$ cat config.mk
export PLATFORM = ihp-sg13g2
export DESIGN_NAME = player_physics
export DESIGN_NICKNAME = d
export VERILOG_FILES = /design/src/rtl/physics_pkg.sv /design/src/rtl/player_physics.sv
export SDC_FILE = /design/constraint.sdc
export NUM_CORES = 1
export LEC_CHECK = 0
export BUFFER_PORTS_ARGS = -buffer_cell sg13g2_buf_2
export CAP_MARGIN = 10
export CORE_MARGIN = 22
export CORE_UTILIZATION = 53
export CTS_BUF_LIST = sg13g2_buf_4 sg13g2_buf_8
export DETAILED_ROUTE_END_ITERATION = 10
export GPL_ROUTABILITY_DRIVEN = 0
export PLACE_DENSITY_LB_ADDON = 0.3
export SLEW_MARGIN = 10
export SYNTH_ARGS = -nofsm -noshare
export SYNTH_HDL_FRONTEND = slang
export SYNTH_SLANG_ARGS = --single-unit
$ cat constraint.sdc
create_clock -name clk -period 1.7 [get_ports clk]
set_input_delay 0.255 -clock clk [delete_from_list [all_inputs] [get_ports clk]]
set_output_delay 0.255 -clock clk [all_outputs]
set_load 0.005 [all_outputs]
$ cat src/rtl/physics_pkg.sv
// Shared types and screen constants for the player motion engine.
package physics_pkg;

  typedef enum logic [1:0] {
    ST_GROUND = 2'd0,
    ST_AIR    = 2'd1,
    ST_DEAD   = 2'd2,
    ST_WIN    = 2'd3
  } state_e;

  localparam int PLAYER_W     = 16;
  localparam int PLAYER_H     = 16;
  localparam int SCREEN_X_MAX = 639;
  localparam int SCREEN_Y_MAX = 479;
  localparam int X_MAX        = 623;
  localparam int Y_MAX        = 463;
  localparam int LAVA_Y       = 380;

  // Clamp a signed 11-bit coordinate into [0, hi].
  function automatic logic [9:0] clamp_coord(input logic signed [10:0] v,
                                             input logic [9:0] hi);
    logic [9:0] r;
    if (v < 11'sd0) begin
      r = 10'd0;
    end else if (v > $signed({1'b0, hi})) begin
      r = hi;
    end else begin
      r = v[9:0];
    end
    return r;
  endfunction

endpackage

$ cat src/rtl/player_physics.sv
// Per-frame player motion engine: position, vertical velocity and GROUND/AIR/DEAD/WIN FSM.
// Optional feature: define VARIABLE_JUMP_EN to cut the upward arc when jump is released early.
module player_physics
  import physics_pkg::*;
#(
  parameter int START_X      = 20,
  parameter int START_Y      = 344,
  parameter int RUN_SPEED    = 2,
  parameter int JUMP_VEL     = 9,
  parameter int GRAVITY      = 1,
  parameter int MAX_FALL     = 8,
  parameter int DEATH_FRAMES = 60
) (
  input  logic       clk,
  input  logic       rst,
  input  logic       frame_tick,
  input  logic       btn_left,
  input  logic       btn_right,
  input  logic       btn_jump,
  input  logic       on_ground,
  input  logic [9:0] support_y,
  input  logic       hit_ceiling,
  input  logic       hit_left_wall,
  input  logic       hit_right_wall,
  input  logic       at_goal_region,
  input  logic       in_lava,
  output logic [9:0] player_x,
  output logic [9:0] player_y,
  output logic [5:0] vel_y,
  output logic [1:0] state,
  output logic       death_pulse,
  output logic       win
);

  state_e            state_q, state_d;
  logic [9:0]        x_q, x_d, y_q, y_d;
  logic signed [5:0] vel_q, vel_d;
  logic              jump_prev_q, jump_prev_d;
  logic [5:0]        death_cnt_q, death_cnt_d;
  logic              death_pulse_q, death_pulse_d;
  logic              win_q, win_d;

  logic               jump_press, death_done, step_under;
  logic signed [5:0]  vel_eff, step_vel_in, step_vel;
  logic signed [10:0] dx, y_sum, vel_sum;
  logic [9:0]         x_move, step_y, land_y;

  // Candidate horizontal move, vertical step and landing height for this tick.
  always_comb begin
    jump_press = btn_jump & ~jump_prev_q;
    death_done = (death_cnt_q == 6'(DEATH_FRAMES - 1));
`ifdef VARIABLE_JUMP_EN
    vel_eff = (!btn_jump && (vel_q < -6'sd2)) ? -6'sd2 : vel_q;
`else
    vel_eff = vel_q;
`endif
    // From GROUND the only vertical step taken is the jump launch.
    step_vel_in = (state_q == ST_GROUND) ? -$signed(6'(JUMP_VEL)) : vel_eff;
    y_sum       = $signed({1'b0, y_q}) + 11'(step_vel_in);
    vel_sum     = 11'(step_vel_in) + 11'(GRAVITY);
    step_vel    = (vel_sum > 11'(MAX_FALL)) ? 6'(MAX_FALL) : vel_sum[5:0];
    step_under  = (y_sum < 11'sd0);
    step_y      = clamp_coord(y_sum, 10'(Y_MAX));
    land_y      = clamp_coord($signed({1'b0, support_y}) - 11'(PLAYER_H), 10'(Y_MAX));
    if (btn_right && !btn_left && !hit_right_wall) begin
      dx = 11'(RUN_SPEED);
    end else if (btn_left && !btn_right && !hit_left_wall) begin
      dx = -11'(RUN_SPEED);
    end else begin
      dx = 11'sd0;
    end
    x_move = clamp_coord($signed({1'b0, x_q}) + dx, 10'(X_MAX));
  end

  // Next-state logic of the movement FSM.
  always_comb begin
    state_d = state_q;
    if (frame_tick) begin
      case (state_q)
        ST_GROUND: begin
          if (in_lava)                       state_d = ST_DEAD;
          else if (at_goal_region)           state_d = ST_WIN;
          else if (jump_press || !on_ground) state_d = ST_AIR;
          else                               state_d = ST_GROUND;
        end
        ST_AIR: begin
          if (in_lava)                       state_d = ST_DEAD;
          else if (on_ground && !vel_q[5])   state_d = ST_GROUND;
          else                               state_d = ST_AIR;
        end
        ST_DEAD: state_d = death_done ? ST_AIR : ST_DEAD;
        ST_WIN:  state_d = ST_WIN;
        default: state_d = ST_AIR;
      endcase
    end else begin
      state_d = state_q;
    end
  end

  // Datapath and output updates for the current state.
  always_comb begin
    x_d           = x_q;
    y_d           = y_q;
    vel_d         = vel_q;
    jump_prev_d   = jump_prev_q;
    death_cnt_d   = death_cnt_q;
    death_pulse_d = 1'b0;
    win_d         = (state_d == ST_WIN);
    if (frame_tick) begin
      jump_prev_d = btn_jump;
      case (state_q)
        ST_GROUND, ST_AIR: begin
          if (in_lava) begin
            death_pulse_d = 1'b1;
            death_cnt_d   = 6'd0;
          end else if (state_q == ST_GROUND && at_goal_region) begin
            x_d = x_q;
          end else begin
            x_d = x_move;
            if (state_q == ST_GROUND && !jump_press && !on_ground) begin
              vel_d = 6'sd0;
            end else if ((state_q == ST_GROUND && !jump_press) ||
                         (state_q == ST_AIR && on_ground && !vel_q[5])) begin
              y_d   = land_y;
              vel_d = 6'sd0;
            end else if (state_q == ST_AIR && hit_ceiling && vel_eff[5]) begin
              vel_d = 6'sd0;
            end else begin
              y_d   = step_y;
              vel_d = step_under ? 6'sd0 : step_vel;
            end
          end
        end
        ST_DEAD: begin
          if (death_done) begin
            death_cnt_d = 6'd0;
            x_d         = 10'(START_X);
            y_d         = 10'(START_Y);
            vel_d       = 6'sd0;
          end else begin
            death_cnt_d = death_cnt_q + 6'd1;
          end
        end
        ST_WIN:  x_d = x_q;
        default: x_d = x_q;
      endcase
    end else begin
      jump_prev_d = jump_prev_q;
    end
  end

  // State register with asynchronous reset to the spawn point.
  always_ff @(posedge clk or posedge rst) begin
    if (rst) begin
      state_q       <= ST_AIR;
      x_q           <= 10'(START_X);
      y_q           <= 10'(START_Y);
      vel_q         <= 6'sd0;
      jump_prev_q   <= 1'b0;
      death_cnt_q   <= 6'd0;
      death_pulse_q <= 1'b0;
      win_q         <= 1'b0;
    end else begin
      state_q       <= state_d;
      x_q           <= x_d;
      y_q           <= y_d;
      vel_q         <= vel_d;
      jump_prev_q   <= jump_prev_d;
      death_cnt_q   <= death_cnt_d;
      death_pulse_q <= death_pulse_d;
      win_q         <= win_d;
    end
  end

  assign player_x    = x_q;
  assign player_y    = y_q;
  assign vel_y       = vel_q;
  assign state       = state_q;
  assign death_pulse = death_pulse_q;
  assign win         = win_q;

endmodule

==> impl_metrics.yaml, run 1 <==
critical_path:
  cp-start-kind: "flop"
  worstSetupPathType: "flop to flop"
  worstPathRequired_ns: 1.80
  critPathMaxFanout: 6
  endpoint_kind: "flop"
  worstPathArrival_ns: 1.87
yosys:
  synthXorXnorAreaFrac_pct: 3.14
  synth-seq-cells: 36
  synth-seq-area-share_pct: 34.7
  netlist_top_cells_area: "dfrbpq_1 35%, o21ai_1 10%, nand2_1 5.6%"
  synth_nets: 414
  synth-compound-area-share_pct: 22.5
  synth_flop_cell: "dfrbpq_1"
  yosysTopAreaCellShare_pct: 34.7
  yosys_warnings: 1
  synth_simple_gate_area_share_pct: 33.1
  syn-cell-area_sq_mm: 0.00509
  syn_avg_cell_area_sq_um: 13.0
  synth_comb_area_leader: "simple AND/OR/NAND/NOR gates"
  yosys-mux-area-fraction_pct: 0.714
  synth_cell_types: 36
  synth_largest_area_cell: "dfrbpq_1"
  synth_cells: 392
layout:
  drive_above_1_share_pct: 16.2
  final_nets: 533
  num-fill-cells: 493
  mostFrequentLayoutCells: "66 x buf_1, 58 x o21ai_1, 55 x buf_2"
  area_delta_synth_final_pct: 20.6
  antenna_cells: 0
  fin_util_pct: 66.6
  mostFrequentLayoutCell: "buf_1"
grt:
  antenna_found_initial: 0
  grt_first_pass_wirelength_mm: 18.5
  grt_pass1_vias: 3089
  grtUsageTotal_pct: 8.07
  overflow: 0
  grt_start_max_net_pins: 9
timing:
  timing.final.max_slew_violations: 0
  setup_violations: 8
  fin_crit_ns: 1.76
  fin_skew_ns: 0.00747
  period_share_pct: 104
  finalWorstSetupSlack_ns: -0.0641
  max_freq_mhz: 567
  rsz0062_at_grt: "true"
  hold_slack_ns: 0.221
  hold_viol: 0
  drv_fanout: 0
  slew_headroom_pct: 84.9
  worst_pin_slew_ns: 0.379
floorplanning:
  die_w_microns: 142
  die-area_sq_mm: 0.0202
  rows: 25
  die_y_microns: 142
  start_util_pct: 55.2
  taps: 0
  core_sq_mm: 0.00921
  boundaryPins: 52
clocking:
  cts_root_buf: "buf_4"
  clk_path_buf_depth: 2
  cts.reportedPaths.clkPinSlew_ns: 0.04
  cts_tree: "built"
  cts_buffers: 9
  clk_latency_ns: 0.23
  cts.sinks: 36
  cts_hold_buf: 0
  cts_max_level: 3
power:
  power_density_mw_per_mm2: 444
  ir_drop_mv: 6.00
  leakagePower_nw: 220
  power_mw: 2.72
drt:
  drtPass1Iterations: 4
  avgRoutedWirePerCell_microns: 23.3
  post-route-drc-count: 0
  drtIter0Drc: 291
  routed_wl_mm: 12.0
  routed_via_density: 6.49
  vias: 3329
  drtAntennaViolNets: 0
flow_run:
  cap_viol_max_count: 0
status:
  status: "complete, but fails checks"
  violations: "negative setup slack"
min_path:
  hold_path_class: "primary input to flop"
placed_design:
  dp_slack_ns: -0.00806
  portBuffers: 50
  dp_hpwl_mm: 9.37
## sequential cells by signal, indices dropped and copies added (netlist names)
name,flops
vel_y,6
player_y,9
death_cnt_q,6
win,1
player_x,10
jump_prev_q,1
state,2
death_pulse,1
## worst max-delay path: stages, from the launching register on
cell and delay [ns]:
dfrbpq_2 0.21, nor2b_2 0.18, o21ai_1 0.11, nand3_1 0.11
buf_1 0.09, o21ai_1 0.13, and2_2 0.16, a21o_2 0.19
nor4_2 0.15, buf_2 0.13, a21oi_1 0.08, o21ai_1 0.08
## cell type report
type / instances / area, sq um / share of cell area, %
Clock buffer: 9 / 131 / 2.13
Inverter: 27 / 147 / 2.40
Tie cell: 1 / 7.26 / 0.118
Timing Repair Buffer: 122 / 992 / 16.2
Multi-Input combinational cell: 314 / 3070 / 50.0
Sequential cell: 36 / 1770 / 28.8
Clock inverter: 4 / 21.8 / 0.355
## report_power, final
group	switching, mW	internal [mW]
sequential	0.101	1.33
clock	0.207	0.201
combinational	0.506	0.379
## logic make-up (layout without fill, tap and decap cells)
| family | count (synthesis) | after routing |
|---|---|---|
| and+or+nand+nor | 185 | 185 |
| DFF | 36 | 36 |
| xor gates and xnor gates | 11 | 11 |
| buffers and inverters | 41 | 162 |
| AOI/OAI and AO/OA | 116 | 116 |
| muxes | 2 | 2 |
| other | 1 | 1 |
## through the flow
step / setup TNS (ns) / cell area [sq um] / instances
global route: -1.60 / 6130 / 513
detailed placement: -0.00806 / 5830 / 486
floorplan: 0 / 5090 / 392
global placement: 0 / 5830 / 486
CTS: 0 / 5980 / 499
finish: -0.327 / 6130 / 513
## layer usage
layer   routed length [microns]  GRT usage, %  part of all wire, %
Metal5                       11             0                0.092
Metal4                      874         0.235                  7.3
Metal3                     5160          12.1                   43
Metal2                     5940          21.1                   50
## cell usage after synthesis, types with 5 or more instances
cell	instances
a21o_1	10
a21oi_1	29
a221oi_1	5
a22oi_1	13
buf_1	9
dfrbpq_1	36
inv_1	27
nand2_1	39
nand2b_1	15
nand3_1	20
nand4_1	12
nor2_1	39
nor2b_1	10
nor3_1	17
o21ai_1	58
xnor2_1	9
## timing repair
item / 4_1_cts / 5_1_grt
hold endpoints to repair: 0 / 0
gates resized for setup: 0 / 11
pin swaps: 1 / 19
endpoints found under the setup margin: 1 / 20
setup buffers: 0 / 14
cloned: 0 / 0
## path summary, 6_finish.rpt
| path | from | end | slack [ns] | depth (start not counted) |
|---|---|---|---|---|
| setup / recovery | state[0] | vel_y[1] | -0.06 | 11 |
| hold / removal | in_lava | death_pulse | 0.22 | 3 |
| setup reg to reg | state[0] | vel_y[1] | -0.06 | 11 |
| hold reg to reg | player_x[0] | player_x[0] | 0.31 | 2 |
| max in group asynchronous | rst | player_y[1] | 0.94 | 4 |
| min in group asynchronous | rst | vel_y[3] | 0.37 | 2 |
No activity file was read; power rests on OpenSTA's default activity.
==> run 2, diff against run 1 <==
- PLACE_DENSITY: not set -> 0.79
- PLACE_DENSITY_LB_ADDON: 0.3 -> not set
==> run 2 against run 1 <==
  * The flow still finishes with violations (negative setup slack)
  * Flip-flop and latch count stayed put
  * Fmax is 2.4% higher
  * Cell count is 2.1% higher
  * Cell area is 1.1% higher
  * Count of clock-buffer cells in the layout stayed put
  * Register-to-register slack better by 0.04 ns
  * First-iteration DRC count is 11% higher
  * Core utilization is 0.75 points higher
  * Clock power is 3% higher
  * Combinational power is 3.6% higher
  * Power is 1.6% higher
  * Die area stayed put
==> impl_metrics.yaml, run 2 (synthesized netlist as in run 1, its figures left out) <==
layout:
  antenna_cells: 0
  drive_above_1_share_pct: 16.8
  fin_util_pct: 67.3
  mostFrequentLayoutCell: "buf_1"
  final_nets: 544
  largest_reg_flops: 10
  area_delta_synth_final_pct: 21.9
  mostFrequentLayoutCells: "70 x buf_1, 62 x buf_2, 58 x o21ai_1"
critical_path:
  worstPathRequired_ns: 1.79
  critPathMaxFanout: 6
  endpoint_kind: "flop"
  worstPathArrival_ns: 1.81
  cp-start-kind: "flop"
  worstSetupPathType: "flop to flop"
clocking:
  cts_tree: "built"
  cts.sinks: 36
  cts_buffers: 9
  cts_hold_buf: 0
  cts_max_level: 3
  clk_path_buf_depth: 2
  cts.reportedPaths.clkPinSlew_ns: 0.04
  cts_root_buf: "buf_4"
  clk_latency_ns: 0.22
grt:
  grt_start_max_net_pins: 9
  antenna_found_initial: 0
  grt_pass1_vias: 3185
  grt_first_pass_wirelength_mm: 19.2
  grtUsageTotal_pct: 8.30
  overflow: 0
timing:
  fin_skew_ns: 0.00594
  timing.final.max_slew_violations: 0
  worst_pin_slew_ns: 0.335
  setup_violations: 3
  max_freq_mhz: 581
  fin_crit_ns: 1.72
  period_share_pct: 101
  slew_headroom_pct: 86.6
  rsz0062_at_grt: "true"
  finalWorstSetupSlack_ns: -0.0222
  drv_fanout: 0
  hold_viol: 0
power:
  power_density_mw_per_mm2: 446
  leakagePower_nw: 213
  ir_drop_mv: 7.83
  power_mw: 2.77
floorplanning:
  die_w_microns: 142
  rows: 25
  core_sq_mm: 0.00921
  start_util_pct: 55.2
  die_y_microns: 142
  boundaryPins: 52
  taps: 0
  die-area_sq_mm: 0.0202
drt:
  routed_via_density: 6.33
  post-route-drc-count: 0
  avgRoutedWirePerCell_microns: 23.4
  drtPass1Iterations: 4
  drtAntennaViolNets: 0
  routed_wl_mm: 12.2
  drtIter0Drc: 322
  vias: 3315
placed_design:
  portBuffers: 50
  dp_hpwl_mm: 9.50
  dp_slack_ns: -0.0984
min_path:
  hold_path_class: "primary input to flop"
status:
  status: "complete, but fails checks"
  violations: "negative setup slack"
flow_run:
  cap_viol_max_count: 0
## run 2: cell types whose count changed in the layout (fill, tap and decap cells not counted), sizes merged
cell | before | now
buf | 131 | 142
## run 2: worst paths after layout
check                            startpoint              to  slack (ns)  depth (start not counted)
worst max-delay path               state[0]     player_y[1]       -0.02                         11
worst min-delay path                in_lava     death_pulse        0.22                          3
worst max register to register     state[0]     player_y[1]       -0.02                         11
worst min register to register  player_x[0]     player_x[0]        0.31                          2
max in group asynchronous               rst        vel_y[0]        0.86                          4
min in group asynchronous               rst  death_cnt_q[2]        0.25                          2
## run 2: where the power goes
| part | internal, mW | switching [mW] | total [mW] |
|---|---|---|---|
| Combinational | 0.407 | 0.510 | 0.918 |
| Clock | 0.201 | 0.217 | 0.419 |
| Sequential | 1.33 | 0.0991 | 1.43 |
| Total | 1.94 | 0.827 | 2.77 |
## run 2: area by class of cell
| class | count | area [sq um] |
|---|---|---|
| Fill cell | 510 | 3010 |
| Sequential cell | 36 | 1770 |
| Multi-Input combinational cell | 314 | 3040 |
| Tie cell | 1 | 7.26 |
| Clock inverter | 4 | 21.8 |
| Inverter | 27 | 149 |
| Timing Repair Buffer | 133 | 1090 |
| Clock buffer | 9 | 131 |
## run 2: critical path, cell delays in order (launching register included)
cell	delay [ns]
dfrbpq_2	0.20
nor2b_2	0.12
nor3_2	0.21
nor2_1	0.11
o21ai_1	0.20
buf_1	0.12
a21o_1	0.11
a21o_1	0.11
nand4_1	0.11
buf_2	0.13
nand3_1	0.08
nand3_1	0.11
## run 2: routing by layer
layer   GRT usage, %  routed length, microns
Metal2          22.3                    6510
Metal4         0.424                     750
Metal3          11.9                    4970
Metal5             0                       0
## run 2: per-stage QoR
stage	setup TNS, ns	hold slack, ns	instances	instance area [sq um]
floorplan	0	0.269	392	5090
global placement	0	0.282	491	5870
detailed placement	-0.496	0.294	491	5870
CTS	0	0.213	509	6060
global route	-0.788	0.208	524	6200
finish	-0.0298	0.222	524	6200
## run 2: repair_timing
item / in CTS / in global routing
setup buffers: 5 / 16
gates resized for setup: 0 / 12
setup endpoints to repair: 8 / 21
pin swaps: 3 / 20
==> run 3, diff against run 2 <==
- CELL_PAD_IN_SITES_DETAIL_PLACEMENT: not set -> 1
- CELL_PAD_IN_SITES_GLOBAL_PLACEMENT: not set -> 1
- CORE_UTILIZATION: 53 -> 40
- CTS_BUF_LIST: sg13g2_buf_4 sg13g2_buf_8 -> not set
==> run 3 against run 2 <==
  * The flow now finishes without violations
  * Highest routed layer unchanged
  * Non-clock buffer count increased by 7
  * Cell area grew 1.6%
  * Clock power up 4%
  * Global-route usage fell by 0.66 points
  * Sequential share of layout area down 0.49 points
  * Largest power group unchanged
==> impl_metrics.yaml, run 3 (synthesized netlist as in run 1, its figures left out) <==
status:
  status: "finished clean"
clocking:
  cts_max_level: 3
  cts.reportedPaths.clkPinSlew_ns: 0.05
  cts_root_buf: "buf_4"
  cts_buffers: 9
  clk_path_buf_depth: 2
  cts_hold_buf: 0
  cts_tree: "built"
  clk_latency_ns: 0.24
  cts.sinks: 36
layout:
  mostFrequentLayoutCells: "79 x buf_1, 60 x buf_2, 58 x o21ai_1"
  antenna_cells: 0
  num-fill-cells: 956
  largest_reg_flops: 10
  fin_util_pct: 51.2
  mostFrequentLayoutCell: "buf_1"
  area_delta_synth_final_pct: 23.9
  drive_above_1_share_pct: 18.1
  final_nets: 551
power:
  power_density_mw_per_mm2: 448
  ir_drop_mv: 12.1
  leakagePower_nw: 342
floorplanning:
  rows: 29
  die_y_microns: 157
  core_sq_mm: 0.0123
  boundaryPins: 52
  die-area_sq_mm: 0.0246
  taps: 0
  die_w_microns: 157
  start_util_pct: 41.3
grt:
  grt_pass1_vias: 3327
  grt_start_max_net_pins: 9
  overflow: 0
  grt_first_pass_wirelength_mm: 21.4
  grtUsageTotal_pct: 7.64
  antenna_found_initial: 0
drt:
  vias: 3354
  drtAntennaViolNets: 0
  post-route-drc-count: 0
  routed_wl_mm: 14.1
  drtPass1Iterations: 4
  avgRoutedWirePerCell_microns: 26.5
  routed_via_density: 6.32
  drtIter0Drc: 244
critical_path:
  r2r-end: "player_y[2]"
  cp-start-kind: "flop"
  crit_slowest_cell: "nor3_2"
  reg2reg_from: "state[0]"
  worstPathRequired_ns: 1.80
  cp_common_cell: "nand4_1"
  r2r_cells: 12
  crit_path_max_incr_delay_ns: 0.23
  worstPathArrival_ns: 1.77
  critPathMaxFanout: 6
  worstSetupPathType: "flop to flop"
  endpoint_kind: "flop"
  cp_cell_sequence: "nor2b_2 > nor3_2 > buf_1 > a21oi_1 > and3_1 > a221oi_1 > buf_2 > a21o_1 > nand4_1 > buf_4 > nand3_1 > nand4_1"
  r2r_slack_ns: 0.03
timing:
  timing.final.max_slew_violations: 0
  rsz0062_at_grt: "true"
  drv_fanout: 0
  hold_viol: 0
  period_share_pct: 98.1
  max_freq_mhz: 600
  fin_crit_ns: 1.67
  fin_skew_ns: 0.00716
  tns_ns: 0
  worst_pin_slew_ns: 0.257
  slew_headroom_pct: 89.7
  setup_violations: 0
min_path:
  min_path_cells: 3
  hold_end: "death_pulse"
  hp-start: "in_lava"
  hold_path_class: "primary input to flop"
placed_design:
  dp_hpwl_mm: 10.7
  portBuffers: 50
flow_run:
  cap_viol_max_count: 0
==> run 3: critical path: cells and delay by family, from the launching register on <==
kind / cells / cell delay (ns)
simple gates: 6 / 0.73
buf+inv: 3 / 0.37
compound gates: 3 / 0.24
flops: 1 / 0.20
==> run 3: worst max-delay path by stage <==
stage	start	to	slack, ns	cells past startpoint
2_1_floorplan	state[0]	player_y[4]	0.03	12
3_3_place_gp	state[0]	vel_y[1]	0.01	10
3_5_place_dp	state[0]	vel_y[1]	-0.07	10
4_1_cts	state[0]	player_y[2]	-0.002	11
5_1_grt	state[0]	player_y[2]	-0.09	13
6_report	state[0]	player_y[2]	0.03	12
==> run 3: per-layer routing <==
metal | wire, microns | track usage (%) | vias up
Metal2 | 8000 | 21.0 | 1582
Metal4 | 514 | 0 | 0
Metal1 | - | - | 1687
Metal5 | 0 | 0 | -
Metal3 | 5560 | 10.8 | 85
==> run 3: cell type report <==
type                       instances  area [sq um]  area share (%)
clock buffer                       9           131            2.07
timing repair buffer             140          1130            18.0
multi-input combinational        314          3100            49.1
tie                                1          7.26           0.115
inverter                          27           147            2.33
clock inverter                     4          21.8           0.345
sequential                        36          1770            28.0
==> run 3: power breakdown <==
| part | internal (mW) | total [mW] | switching (mW) |
|---|---|---|---|
| sequential | 1.33 | 1.42 | 0.0932 |
| combinational | 0.422 | 0.968 | 0.546 |
| clock | 0.201 | 0.435 | 0.233 |
| total | 1.95 | 2.82 | 0.873 |
==> run 3: what timing repair did <==
item	4_1_cts	5_1_grt
resized for setup	0	23
setup buffers	3	23
pin swaps	2	23
endpoints found under the setup margin	12	24
==> run 3: metrics by stage <==
step | setup WS [ns] | cells | hold WS (ns) | total power, mW | instance area [sq um]
after CTS | -0.00153 | 509 | 0.214 | 2.74 | 6050
after global routing | -0.0886 | 531 | 0.207 | 2.99 | 6300
final | 0.0328 | 531 | 0.224 | 2.82 | 6300
after floorplan | 0.0303 | 392 | 0.269 | 1.95 | 5090
after global placement | 0.0142 | 493 | 0.277 | 2.25 | 5880
after detailed placement | -0.0723 | 493 | 0.283 | 2.29 | 5880
